[config.mk]
export PLATFORM = ihp-sg13g2
export DESIGN_NAME = hh_spike_detect
export DESIGN_NICKNAME = d
export VERILOG_FILES = /design/src/rtl/hh_spike_detect.sv
export SDC_FILE = /design/constraint.sdc
export NUM_CORES = 1
export LEC_CHECK = 0
export ABC_AREA = 1
export BUFFER_PORTS_ARGS = -buffer_cell sg13g2_buf_2
export CORE_MARGIN = 22
export CORE_UTILIZATION = 45
export DETAILED_ROUTE_END_ITERATION = 10
export HOLD_SLACK_MARGIN = 0.03
export PLACE_DENSITY = 0.69
export SLEW_MARGIN = 15
export SYNTH_ARGS = -nofsm -noshare
export SYNTH_HDL_FRONTEND = slang
export SYNTH_SLANG_ARGS = --single-unit
[constraint.sdc]
create_clock -name clk -period 1.7 [get_ports clk]
set_clock_uncertainty 0.05 [all_clocks]
set_input_delay 0.085 -clock clk [delete_from_list [all_inputs] [get_ports clk]]
set_output_delay 0.085 -clock clk [all_outputs]
set_load 0.01 [all_outputs]
[src/rtl/hh_spike_detect.sv]
// Spike detector for the Hodgkin-Huxley membrane stage: threshold crossing with
// refractory/hysteresis gating, spike count, inter-spike interval and peak voltage.
module hh_spike_detect #(
  parameter logic [13:0] V_THRESH    = 14'h0000,
  parameter logic [13:0] V_RESET     = 14'h3920,
  parameter int unsigned REFRACT_CYC = 16
) (
  input  logic        clk,
  input  logic        rst_n,
  input  logic        en,
  input  logic [13:0] v_in,
  output logic        spike,
  output logic [7:0]  spike_count,
  output logic [15:0] isi,
  output logic        isi_valid,
  output logic [13:0] v_peak,
  output logic        peak_done,
  output logic [1:0]  det_state
);

  typedef enum logic [1:0] {
    ARMED    = 2'd0,
    ACTIVE   = 2'd1,
    REFRACT  = 2'd2,
    WAIT_LOW = 2'd3
  } state_t;

  localparam logic [7:0] REFRACT_LOAD = 8'(REFRACT_CYC);

  state_t      state;
  logic [7:0]  refr_cnt;
  logic [15:0] timer;
  logic        prev_seen;

  logic        above;
  logic        below_reset;
  logic        higher_peak;
  logic        detect;
  logic [15:0] timer_inc;

  always_comb begin
    above       = $signed(v_in) >= $signed(V_THRESH);
    below_reset = $signed(v_in) <  $signed(V_RESET);
    higher_peak = $signed(v_in) >  $signed(v_peak);
    detect      = (state == ARMED) && above;
    // saturating increment doubles as min(timer+1, FFFF) for the ISI capture
    timer_inc   = (timer == 16'hFFFF) ? timer : timer + 16'd1;
  end

  assign det_state = state;

  always_ff @(posedge clk) begin
    if (!rst_n) begin
      state       <= ARMED;
      refr_cnt    <= '0;
      timer       <= '0;
      prev_seen   <= 1'b0;
      spike       <= 1'b0;
      spike_count <= '0;
      isi         <= '0;
      isi_valid   <= 1'b0;
      v_peak      <= '0;
      peak_done   <= 1'b0;
    end else begin
      spike     <= 1'b0;
      peak_done <= 1'b0;
      if (en) begin
        if (detect) begin
          timer     <= '0;
          prev_seen <= 1'b1;
          if (prev_seen) begin
            isi       <= timer_inc;
            isi_valid <= 1'b1;
          end
        end else begin
          timer <= timer_inc;
        end

        case (state)
          ARMED: begin
            if (above) begin
              state       <= ACTIVE;
              spike       <= 1'b1;
              spike_count <= spike_count + 8'd1;
              v_peak      <= v_in;
            end
          end
          ACTIVE: begin
            if (!above) begin
              state     <= REFRACT;
              peak_done <= 1'b1;
              refr_cnt  <= REFRACT_LOAD;
            end else if (higher_peak) begin
              v_peak <= v_in;
            end
          end
          REFRACT: begin
            if (refr_cnt == 8'd1) begin
              state <= below_reset ? ARMED : WAIT_LOW;
            end else begin
              refr_cnt <= refr_cnt - 8'd1;
            end
          end
          WAIT_LOW: begin
            if (below_reset) state <= ARMED;
          end
          default: state <= ARMED;
        endcase
      end
    end
  end

endmodule

**Word level (Yosys, flattened, before mapping)**

Cells that the tools add are included.
Widths: inputs -> output; s select.

- Register bits after elaboration: 68
- Input port bits: 17
- Output and inout port bits: 43
- Logic and storage cells: 57

- Add/sub/neg operators: 3
- Order comparisons: 3
- Equal/unequal tests: 12
- Multiplexer cells: 17
- Reduce and logical (&&, ||, !) cells: 12

Operators with widths:

| kind | count |
|---|---|
| $mux 14 | 3 |
| $mux 16 | 2 |
| $pmux 14 s2 | 1 |
| $add 16x1->16 const B | 1 |
| $eq 16x16->1 const B | 1 |
| $mux 8 | 2 |
| $pmux 8 s2 | 1 |
| $ge 14x1->1 const B | 1 |
| $gt 14x14->1 | 1 |
| $lt 14x12->1 const B | 1 |
| $ne 2x2->1 const B | 7 |
| $reduce_and 3->1 | 4 |
| $mux 2 | 5 |
| $reduce_and 5->1 | 2 |
| $add 8x1->8 const B | 1 |
| $eq 8x1->1 const B | 1 |
| $pmux 2 s4 | 1 |
| $sub 8x1->8 const B | 1 |
| $eq 2x2->1 const B | 2 |
| $reduce_and 4->1 | 1 |
| $reduce_bool 2->1 | 2 |
| $eq 2x1->1 const B | 1 |
| $logic_not 2->1 | 1 |
| $mux 1 | 2 |
| 2 further kinds | 2 |

**Depth between registers and ports, before layout**

Gate-level depths: netlist of the first run.

- Depth in word-level cells: 4
- Gate-level depth with buffers: 20
- Gate-level depth less buffers: 19

**Least setup slack after synthesis of the first run**

OpenSTA, ideal clock, no wires.

- Kind: register to register
- Start point: reg timer[0]
- End point: reg timer[8]
- Library setup time: 0.127 ns
- Arrival time: 1.564 ns
- Required time: 1.523 ns
- Path slack: -0.041 ns
- Cell stages (with the launch flop): 16
- Path buffers: 1
- Clock period less this slack: 1.741 ns
- Cells stage by stage: dfrbpq_1 > nand3_1 > nor2_2 > nand2_2 > nor2_2 > nand2_2 > nor2_2 > nand3_1 > nor2_2 > nand4_1 > nor2_2 > nand2_2 > buf_8 > nand2_2 > nand2_2 > a21oi_2

- Cells in the longest elaborated chain, start to end: 3
- Elaborated cells on any way between the ends: 4
- Those cells by class: add/sub: 1; eq/ne: 1; mux: 2

Ends and longest elaborated chain:

| item | line | RTL |
|---|---|---|
| start: declaration | 32 | `logic [15:0] timer;` |
| start signal: assignment | 76 | `timer <= timer_inc;` |
| $add 16x1->16 or $eq 16x16->1 (tied branches) | 47 | `timer_inc = (timer == 16'hFFFF) ? timer : timer + 16'd1;` |
| $mux 16 * | 47 |  |
| $mux 16 * | 68 | `if (detect) begin` |

Mark *: on every way between the ends. The rest lies on a longest branch, timed or not.
A chain may end at the register's enable or synchronous reset.

**Final worst setup path of the first run**

- Start point: reg timer[2]
- End point: reg timer[5]

The elaborated chain is that of the path after synthesis.

==> impl_summary.txt, run 1 <==
----------------------------------------------------
[Die]
  N_taps ... 0
  Chip Height ... 166.4 um
  Area of the core ... 14750 sq um
  Count of boundary I/O pins ... 60
  DIE AREA ... 27700 sq um
  Die boundary width ... 166.4 um
  # rows ... 32
  Starting density of the core ... 0.4573

[Routing]
  Wire per inst ... 19.04 um
  Vias per Instance ... 5.023
  Total detailed-routing wirelength ... 13190 um
  Total iterations of the first detailed-routing run ... 4
  Via total after detailed routing ... 3481
  Iteration-0 DRC count of the detailed router ... 115
  Post-detailed-route count of antenna-violating nets ... 0
  DRC violations left ... 0

[Layout]
  Fin area ... 8867 sq um
  Area growth, synth to finish ... 31.48%
  Fin cells ... 693
  Multi-input combinational cell area ... 2996 sq um
  Final layout net count ... 697
  ANT cells ... 0
  Share of layout cells above drive strength 1 ... 0.1919
  Fill cell total of the finished layout ... 819
  Register area ... 3335 sq um

[Setup path]
  Path length in cells of the critical path ... 17
  Worst Path Buf+Inv ... 3
  Start-to-end type of the worst setup path ... reg -> reg
  Crit path max-delay cell type ... dfrbpq_1
  Category of the worst setup path capture point ... register
  Worst-case reg-to-reg path depth ... 17
  Largest fanout of any net on the critical path ... 5
  Required arrival time at the worst endpoint ... 1.86 ns
  Sort of element at the start of the critical path ... register
  Critical path data arrival time ... 1.94 ns
  Peak per-stage delay on the critical path ... 0.20 ns
  Cell family with the largest share of critical-path delay ... simple AND/OR/NAND/NOR gates
  Cells along the critical path ... nand3_1 > nor2_2 > buf_1 > nand2_2 > nor2_2 > nand2_2 > nor2_2 > nand3_1 > nor2_2 > nand4_1 > nor2_2 > nand2_2 > buf_8 > buf_1 > nand2_2 > nand2_2 > a21oi_2

[Synth]
  Top area cells in the synthesized netlist ... dfrbpq_1 49%, nand2_1 12%, nor2_1 5.7%
  Flip-flop and latch count after synthesis ... 68
  Average footprint of a synthesized cell ... 14.14 sq um
  Syn Inst Count ... 477
  Area of the mapped netlist ... 6744 sq um
  Sequential fraction of the synthesis area ... 0.4940
  Cell variety after synth ... 25
  Top flip-flop cell by instance count after synthesis ... dfrbpq_1
  Area share of the largest cell type after synthesis ... 0.4940
  Cell type with the largest total area after synthesis ... dfrbpq_1
  Synth warn ... 1

[STA]
  Setup repair after global routing missed its margin ... yes
  Achievable frequency ... 0.5600 GHz
  Final cycle utilization of the critical path ... 1.050
  Remaining max-slew budget at the tightest pin ... 0.8378
  Slew at the pin with the worst max-slew slack ... 0.4066 ns
  Total negative slack ... -0.2771 ns
  Post-layout minimum cycle time ... 1.786 ns
  Max-fanout violation count ... 1
  Final hold violations ... 0
  Setup slack of the critical path after layout ... -0.08583 ns
  Fin Hold WS ... 0.2446 ns
  Fin. max-slew vios ... 0
  Final Setup Violations ... 12

[Power and ir drop]
  Leak ... 411.3 nW
  Net Sw Power ... 0.7037 mW
  Sequential Power Share ... 0.592
  Internal power ... 3.146 mW
  Switching part of the total power ... 0.1828
  Pwr/cell area ... 434.2 nW/um^2
  IR drop worst, VDD ... 7.855 mV
  Combinational Power Share ... 0.089
  Clock Power Share ... 0.319

[Clock network]
  Number of buffers added by the clock tree synthesis step ... 17
  Sinks on Clock Net ... 68
  Largest buffer count on any clock path ... 2
  Library cell used as clock root buffer ... buf_4
  Htree depth ... 4
  Clk pin slew, worst setup/hold paths ... 0.03 ns
  Clock latency on the worst-skew pair ... 0.33 ns
  TritonCTS clock tree ... done

[Global route]
  Remaining global-route overflow ... 0
  Number of antenna violations at the first check in global routing ... 0
  Via count of the first global-routing pass ... 3571
  Largest net degree at the start of global routing ... 17
  Global-route wire length before repair ... 21620 um
  Global router's overall resource usage ... 0.06588

[Run status]
  Violations in the final reports ... max-fanout violations, negative setup slack
  Result of the run ... finished with violations

[Flow run]
  Max cap viols ... 0

[Placed design]
  # placed instances ... 622
  Post-detail-place hpwl ... 9769 um
  Placed standard-cell area ... 7896 sq um
  Port bufs ... 59
  Final weighted congestion in routability-driven placement ... 0.4953

[Worst hold path]
  Hold crit path type ... reg -> reg
  Worst hold path depth ... 2

----------------------------------------------------
==> tightest hold or removal path: stages (launching register included) <==
cell      delay, ns
dfrbpq_1       0.18
inv_1          0.03
a21oi_1        0.05
==> cell usage in the layout (no fill, tap or decap), types with 18 or more instances in the layout <==
master,instances
tiehi,68
dfrbpq_1,66
nor2_1,47
buf_1,51
nor2b_1,19
a21oi_1,23
nand2_1,105
buf_8,18
nand3_1,26
inv_1,65
nand2_2,25
o21ai_1,28
buf_2,64
==> final timing paths <==
kind | from | end | slack [ns]
max reg2reg | timer[2]$_SDFFE_PN0P_ | timer[5]$_SDFFE_PN0P_ | -0.09
max | timer[2]$_SDFFE_PN0P_ | timer[5]$_SDFFE_PN0P_ | -0.09
min | isi_valid$_SDFFE_PN0P_ | isi_valid$_SDFFE_PN0P_ | 0.24
min reg2reg | isi_valid$_SDFFE_PN0P_ | isi_valid$_SDFFE_PN0P_ | 0.24
==> state kept, by name (all words and copies together), names as in the netlist <==
name	flops
det_state	2
isi	16
isi_valid	1
peak_done	1
prev_seen	1
refr_cnt	8
spike	1
spike_count	8
timer	16
v_peak	14
==> per-layer routing <==
layer   share of wire  vias up  track usage  wire [um]
Metal5              0        -            0          0
Metal1              -     1916            -          -
Metal2           0.59     1515       0.1808       7800
Metal4          0.019        0            0        254
Metal3           0.39       50      0.09345       5138
==> power groups by stage <==
stage	clock, mW	sequential [mW]	combinational [mW]
global route	1.32	2.28	0.385
detailed placement	0	2.30	0.311
CTS	1.26	2.28	0.336
floorplan	0	2.30	0.195
finish	1.23	2.28	0.342
global placement	0	2.30	0.306
==> Yosys cell counts (5+ instances only) <==
library cell  instances
nand2_2              23
nor2b_1              19
a21oi_2              10
nand2b_1             11
inv_1                53
dfrbpq_1             68
a21oi_1              23
nor2_1               53
xnor2_1               9
nor3_1               12
nand3_1              26
o21ai_1              28
nand2_1             107
nor2_2                5
buf_1                12
==> timing repair <==
action	4_1_cts	5_1_grt
setup buffers	18	9
pin swaps	4	13
hold buffers	17	0
endpoints found under the setup margin	26	35
gates resized for setup	4	9
hold endpoints to repair	25	0
==> cell type report <==
type / count / share of cell area
inverters: 54 / 0.03335
multi-input cells: 339 / 0.3378
tie cells: 68 / 0.05566
flip-flops and latches: 68 / 0.3761
repair buffers: 132 / 0.1430
clock inverters: 12 / 0.007366
clock buffers: 20 / 0.04665
==> stage by stage <==
stage / total power, mW / utilization / worst slack (ns)
after floorplan: 2.498 / - / -0.02273
after global routing: 3.989 / 0.6013 / -0.2003
after detailed placement: 2.611 / 0.5354 / -0.05547
final: 3.850 / 0.6013 / -0.08583
after global placement: 2.605 / 0.5354 / 0.001529
after CTS: 3.870 / 0.5972 / 0.01078
==> cell families after synthesis <==
kind of cell	after synthesis	share of synthesized area
buf+inv	69	0.06511
xor+xnor	9	0.01937
flops	68	0.4940
simple gates	264	0.3212
compound gates	66	0.09926
other cells	1	0.001076
Note: power is estimated with default switching activity, not from simulation.
==> run 2: changes to the inputs <==
--- a/config.mk
+++ b/config.mk
@@ -8,10 +8,11 @@
 export ABC_AREA = 1
 export BUFFER_PORTS_ARGS = -buffer_cell sg13g2_buf_2
 export CORE_MARGIN = 22
-export CORE_UTILIZATION = 45
+export CORE_UTILIZATION = 52
+export CTS_CLUSTER_DIAMETER = 60
 export DETAILED_ROUTE_END_ITERATION = 10
 export HOLD_SLACK_MARGIN = 0.03
-export PLACE_DENSITY = 0.69
+export PLACE_DENSITY = 0.78
 export SLEW_MARGIN = 15
 export SYNTH_ARGS = -nofsm -noshare
 export SYNTH_HDL_FRONTEND = slang
==> impl_summary.txt, run 2 (synthesized netlist as in run 1, its figures left out) <==
----------------------------------------------------
[Clock network]
  Htree depth ... 4 (unchanged)
  Library cell used as clock root buffer ... buf_4
  Clk pin slew, worst setup/hold paths ... 0.03 ns (about the same)
  Number of buffers added by the clock tree synthesis step ... 17 (unchanged)
  Largest buffer count on any clock path ... 2 (unchanged)
  Clock latency on the worst-skew pair ... 0.33 ns (about the same)
  Sinks on Clock Net ... 68 (unchanged)
  TritonCTS clock tree ... done

[Routing]
  Wire length on Metal2 ... 7724 um (-0.97%)
  Total detailed-routing wirelength ... 13930 um (+5.6%)
  Vias per Instance ... 5.152 (+2.6%)
  Total iterations of the first detailed-routing run ... 4 (unchanged)
  Metal4 WL ... 1007 um (+300%)
  DRC violations left ... 0 (unchanged)
  Iteration-0 DRC count of the detailed router ... 289 (+150%)
  Via total after detailed routing ... 3591 (+3.2%)
  Wire per inst ... 19.98 um (+5.0%)
  Post-detailed-route count of antenna-violating nets ... 0 (unchanged)
  Routed length on Metal3 ... 5177 um (+0.76%)

[Power and ir drop]
  IR drop worst, VDD ... 4.988 mV (-36%)
  Pwr/cell area ... 425.8 nW/um^2 (-1.9%)
  Leak ... 274.8 nW (-33%)

[STA]
  Max-fanout violation count ... 1 (unchanged)
  Setup slack of the critical path after layout ... -0.09935 ns (-0.01353 ns)
  Final hold violations ... 0 (unchanged)
  Final cycle utilization of the critical path ... 1.058 (+0.007957)
  Achievable frequency ... 0.5558 GHz (-0.75%)
  Setup repair after global routing missed its margin ... yes
  Fin. max-slew vios ... 0 (unchanged)
  Remaining max-slew budget at the tightest pin ... 0.8233 (-0.01450)
  Final Setup Violations ... 26 (+14)
  Post-layout minimum cycle time ... 1.799 ns (+0.01353 ns)
  Slew at the pin with the worst max-slew slack ... 0.4430 ns (+0.03635 ns)
  Fin Hold WS ... 0.2486 ns (+0.003951 ns)
  Total negative slack ... -1.565 ns (-1.288 ns)

[Setup path]
  CP most frequent cell ... nor2_2
  Worst Path Buf+Inv ... 2 (-1)
  Peak per-stage delay on the critical path ... 0.21 ns (about the same)
  Worst setup slack for register-to-register paths ... -0.1 ns (about the same)
  Start-to-end type of the worst setup path ... reg -> reg
  Largest fanout of any net on the critical path ... 5 (unchanged)
  Category of the worst setup path capture point ... register
  Critical path data arrival time ... 1.95 ns (about the same)
  Cell family with the largest share of critical-path delay ... simple AND/OR/NAND/NOR gates
  Required arrival time at the worst endpoint ... 1.85 ns (about the same)
  Sort of element at the start of the critical path ... register
  Crit path max-delay cell type ... dfrbpq_2
  Cells along the critical path ... nand3_1 > nor2_2 > nand2_2 > nor2_2 > nand2_2 > nor2_2 > nand3_1 > nor2_2 > nand4_1 > nor2_2 > nand2_2 > buf_4 > buf_8 > nand2_2 > nand2_1 > a21oi_1

[Layout]
  Fin cells ... 697 (+0.58%)
  Area growth, synth to finish ... 32.36%
  Commonest non-fill, non-tap cell in the layout ... nand2_1
  Share of layout cells above drive strength 1 ... 0.1937 (+0.001768)
  ANT cells ... 0 (unchanged)
  Final layout net count ... 704 (+1.0%)
  Commonest cells after routing, fill and taps aside ... 103 x nand2_1, 68 x tiehi, 65 x inv_1, 65 x dfrbpq_1, 62 x buf_2
  Top flop regs ... isi x16, timer x16, v_peak x14

[Die]
  N_taps ... 0 (unchanged)
  Chip Height ... 157.9 um (-5.1%)
  Count of boundary I/O pins ... 60 (unchanged)
  # rows ... 29 (-9.4%)
  Starting density of the core ... 0.5408 (+0.08350)
  Die boundary width ... 157.9 um (-5.1%)
  DIE AREA ... 24930 sq um (-10%)
  Area of the core ... 12470 sq um (-15%)

[Placed design]
  # placed instances ... 625 (+0.48%)
  Post-detail-place hpwl ... 9945 um (+1.8%)
  Port bufs ... 59 (unchanged)
  Final weighted congestion in routability-driven placement ... 0.4682 (-5.5%)

[Global route]
  Number of antenna violations at the first check in global routing ... 0 (unchanged)
  Global-route wire length before repair ... 21790 um (+0.77%)
  Via count of the first global-routing pass ... 3614 (+1.2%)
  Largest net degree at the start of global routing ... 17 (unchanged)
  Global router's overall resource usage ... 0.07818 (+0.01230)
  Remaining global-route overflow ... 0 (unchanged)

[Flow run]
  Max cap viols ... 0 (unchanged)

[Run status]
  Result of the run ... finished with violations
  Violations in the final reports ... max-fanout violations, negative setup slack

[Worst hold path]
  Hold crit path type ... reg -> reg

----------------------------------------------------
-- run 2: where the power goes --
part           total [mW]  switching, mW  internal [mW]
combinational       0.344          0.198          0.146
clock                1.18          0.449          0.729
sequential           2.28         0.0290           2.25
-- run 2: worst paths after layout --
check | endpoint | cells past startpoint | startpoint
setup / recovery | timer[3]$_SDFFE_PN0P_ | 16 | timer[0]$_SDFFE_PN0P_
hold reg to reg | isi_valid$_SDFFE_PN0P_ | 2 | isi_valid$_SDFFE_PN0P_
setup reg to reg | timer[3]$_SDFFE_PN0P_ | 16 | timer[0]$_SDFFE_PN0P_
hold / removal | isi_valid$_SDFFE_PN0P_ | 2 | isi_valid$_SDFFE_PN0P_
-- run 2: cell type report --
| class | instances | area (sq um) |
|---|---|---|
| inverter | 54 | 295.7 |
| multi-input combinational | 339 | 3005 |
| tie | 68 | 493.5 |
| clock buffer | 17 | 391.9 |
| fill | 598 | 3544 |
| timing repair buffer | 139 | 1339 |
| clock inverter | 12 | 65.32 |
| sequential | 68 | 3337 |
-- run 2: worst reg2reg max path: cells and delay by family (launching register included) --
family | cells | stage delay (ns)
and+or+nand+nor | 13 | 1.14
DFF | 1 | 0.21
buffers and inverters | 2 | 0.17
AOI/OAI and AO/OA | 1 | 0.09
-- run 2: what timing repair did --
action | in CTS | in global routing
hold buffers | 16 | 0
pin swaps | 1 | 11
setup endpoints to repair | 3 | 35
gates resized for setup | 2 | 13
setup buffers | 22 | 11
hold endpoints to repair | 25 | 0
-- run 2: metal layers --
layer / vias to the layer above / share of wire / GRT usage
Metal1: 1925 / - / -
Metal3: 133 / 0.37 / 0.1062
Metal2: 1531 / 0.55 / 0.2164
Metal5: - / 0.0014 / 0
Metal4: 2 / 0.072 / 0.004320
-- run 2: per-stage QoR --
step           total power, mW  utilization  instance area (sq um)  setup WS (ns)
6_report                 3.801       0.7158                   8927       -0.09935
5_1_grt                  3.950       0.7158                   8927        -0.2074
4_1_cts                  3.822       0.7070                   8816       0.002337
3_5_place_dp             2.611       0.6352                   7922      -0.001770
3_3_place_gp             2.601       0.6352                   7922        0.07257
2_1_floorplan            2.498            -                   7234       -0.02273
==> run 3: changes to the inputs <==
==> constraint.sdc (replaced) <==
create_clock -name clk -period 1.5 [get_ports clk]
set_clock_uncertainty 0.05 [all_clocks]
set_input_delay 0.075 -clock clk [delete_from_list [all_inputs] [get_ports clk]]
set_output_delay 0.075 -clock clk [all_outputs]
set_load 0.01 [all_outputs]
==> impl_summary.txt, run 3 (synthesized netlist as in run 1, its figures left out) <==
----------------------------------------------------
[Run status]
  Result of the run ... finished with violations
  Violations in the final reports ... max-fanout violations, negative setup slack

[Routing]
  Wire per inst ... 19.77 um (-1.1%)
  DRC violations left ... 0 (unchanged)
  Via total after detailed routing ... 3636 (+1.3%)
  Total iterations of the first detailed-routing run ... 4 (unchanged)
  Post-detailed-route count of antenna-violating nets ... 0 (unchanged)
  Iteration-0 DRC count of the detailed router ... 218 (-25%)
  Vias per Instance ... 5.165 (+0.25%)
  Total detailed-routing wirelength ... 13920 um (about the same)

[Die]
  Starting density of the core ... 0.5408 (unchanged)
  Chip Height ... 157.9 um (unchanged)
  Area of the core ... 12470 sq um (unchanged)
  N_taps ... 0 (unchanged)
  Die boundary width ... 157.9 um (unchanged)
  DIE AREA ... 24930 sq um (unchanged)
  # rows ... 29 (unchanged)
  Count of boundary I/O pins ... 60 (unchanged)

[STA]
  Total negative slack ... -3.509 ns (-1.944 ns)
  Achievable frequency ... 0.6060 GHz (+9.0%)
  Post-layout minimum cycle time ... 1.650 ns (-0.1491 ns)
  Setup slack of the critical path after layout ... -0.1503 ns (-0.05092 ns)
  Slew at the pin with the worst max-slew slack ... 0.2769 ns (-0.1661 ns)
  Max-fanout violation count ... 1 (unchanged)
  Setup repair after global routing missed its margin ... yes
  Final Setup Violations ... 31 (+19%)
  Fin. max-slew vios ... 0 (unchanged)
  Final hold violations ... 0 (unchanged)
  Remaining max-slew budget at the tightest pin ... 0.8896 (+0.06623)
  Final cycle utilization of the critical path ... 1.100 (+0.04174)
  Fin Hold WS ... 0.2561 ns (+0.007507 ns)

[Global route]
  Remaining global-route overflow ... 0 (unchanged)
  Largest net degree at the start of global routing ... 17 (unchanged)
  Global-route wire length before repair ... 21670 um (-0.53%)
  Number of antenna violations at the first check in global routing ... 0 (unchanged)
  Via count of the first global-routing pass ... 3581 (-0.91%)
  Global router's overall resource usage ... 0.07695 (-0.001225)

[Clock network]
  Clock latency on the worst-skew pair ... 0.33 ns (about the same)
  Library cell used as clock root buffer ... buf_4
  Largest buffer count on any clock path ... 2 (unchanged)
  Clk pin slew, worst setup/hold paths ... 0.03 ns (about the same)
  TritonCTS clock tree ... done
  Htree depth ... 4 (unchanged)
  Sinks on Clock Net ... 68 (unchanged)
  Number of buffers added by the clock tree synthesis step ... 17 (unchanged)

[Setup path]
  Crit path max-delay cell type ... dfrbpq_2
  Start-to-end type of the worst setup path ... reg -> reg
  Critical path data arrival time ... 1.80 ns (-0.15 ns)
  Worst-case reg-to-reg path depth ... 15 (-1)
  Largest fanout of any net on the critical path ... 4 (-1)
  Category of the worst setup path capture point ... register
  Required arrival time at the worst endpoint ... 1.65 ns (-0.20 ns)
  Start of the worst register-to-register path ... timer[0]$_SDFFE_PN0P_
  Sort of element at the start of the critical path ... register
  Crit Reg-Reg Endpoint ... timer[0]$_SDFFE_PN0P_
  Worst setup slack for register-to-register paths ... -0.15 ns (-0.05 ns)
  Launch point of the worst path ... timer[0]$_SDFFE_PN0P_
  Peak per-stage delay on the critical path ... 0.18 ns (-0.03 ns)
  Cells along the critical path ... nand3_1 > nor2_2 > nand2_2 > nor2_2 > nand2_2 > nor2_2 > nand3_1 > nor2_2 > nand4_1 > nor2_2 > nand2_2 > buf_2 > nand2_2 > nand2_2 > a21oi_1

[Flow run]
  Max cap viols ... 0 (unchanged)

[Layout]
  Area growth, synth to finish ... 36.05%
  Commonest cells after routing, fill and taps aside ... 80 x nand2_1, 68 x tiehi, 64 x buf_2
  Register area ... 3357 sq um (+0.60%)
  Utilization after layout ... 0.7358 (+0.01993)
  Fin area ... 9175 sq um (+2.8%)
  Top flop regs ... isi x16, timer x16, v_peak x14
  Fill cell total of the finished layout ... 589 (-1.5%)
  Multi-input combinational cell area ... 3144 sq um (+4.6%)
  Final layout net count ... 711 (+0.99%)
  Commonest non-fill, non-tap cell in the layout ... nand2_1
  Share of layout cells above drive strength 1 ... 0.2713 (+0.07762)
  ANT cells ... 0 (unchanged)
  Fin cells ... 704 (+1.0%)

[Worst hold path]
  Worst hold path depth ... 2 (unchanged)
  Startpoint of the tightest hold check path ... refr_cnt[6]$_SDFFE_PN0P_
  WHS Endpoint ... refr_cnt[6]$_SDFFE_PN0P_
  Hold crit path type ... reg -> reg

[Power and ir drop]
  IR drop worst, VDD ... 6.945 mV (+39%)
  Leak ... 262.8 nW (-4.4%)
  Pwr/cell area ... 479.3 nW/um^2 (+13%)
  Overall power ... 4.398 mW (+16%)

[Placed design]
  Final weighted congestion in routability-driven placement ... 0.4715 (+0.70%)
  Port bufs ... 59 (unchanged)
  Placed standard-cell area ... 8000 sq um (+0.98%)
  Post-detail-place hpwl ... 10160 um (+2.1%)
  # placed instances ... 637 (+1.9%)
  Setup slack at placement ... -0.1071 ns (-0.1054 ns)

----------------------------------------------------
==> run 3: changes by cell type in the layout (fill, tap and decap cells not counted), moves of 2 or more <==
cell	delta
buf_1	+2
buf_2	+2
buf_4	+2
dfrbpq_1	-11
dfrbpq_2	+11
inv_1	-6
inv_2	+6
nand2_1	-23
nand2_2	+23
nor2_1	-5
nor2_2	+5
nor2b_1	-4
nor2b_2	+4
==> run 3: metal layers <==
metal | share of wire | wire length [um] | global-route usage
Metal3 | 0.37 | 5112 | 0.1049
Metal4 | 0.044 | 616 | 0.0007513
Metal5 | 0.0027 | 37 | 0
Metal2 | 0.59 | 8153 | 0.2160
==> run 3: cell type report <==
class / instances / area share
flip-flops and latches: 68 / 0.3658
multi-input cells: 339 / 0.3427
repair buffers: 146 / 0.1544
tie cells: 68 / 0.05379
clock buffers: 17 / 0.04271
inverters: 54 / 0.03342
clock inverters: 12 / 0.007119
==> run 3: power by group <==
| group | switching (mW) | internal [mW] |
|---|---|---|
| Sequential | 0.0336 | 2.56 |
| Clock | 0.527 | 0.827 |
| Combinational | 0.253 | 0.202 |
| Total | 0.814 | 3.58 |
==> run 3: critical path, delay by kind of cell (launching register included) <==
| family | cells | cell delay (ns) |
|---|---|---|
| and+or+nand+nor | 13 | 1.11 |
| DFF | 1 | 0.18 |
| buffers and inverters | 1 | 0.10 |
| AOI/OAI and AO/OA | 1 | 0.08 |
==> run 3: worst max-delay path by stage <==
stage                                  endpoint  slack, ns  cells past startpoint
after floorplan           timer[8]$_SDFFE_PN0P_      -0.22                     15
after global placement    timer[3]$_SDFFE_PN0P_      -0.02                     15
after detailed placement  timer[0]$_SDFFE_PN0P_      -0.11                     15
after CTS                  isi[13]$_SDFFE_PN0P_      -0.09                     15
after global routing      timer[2]$_SDFFE_PN0P_      -0.31                     15
final                     timer[0]$_SDFFE_PN0P_      -0.15                     15
==> run 3: timing repair <==
| item | in CTS | in global routing |
|---|---|---|
| endpoints found under the setup margin | 36 | 53 |
| hold buffers | 17 | 0 |
| gates resized for setup | 12 | 63 |
| setup buffers | 9 | 14 |
| gates cloned | 0 | 0 |
| pin swaps | 1 | 12 |
| hold endpoints to repair | 28 | 0 |
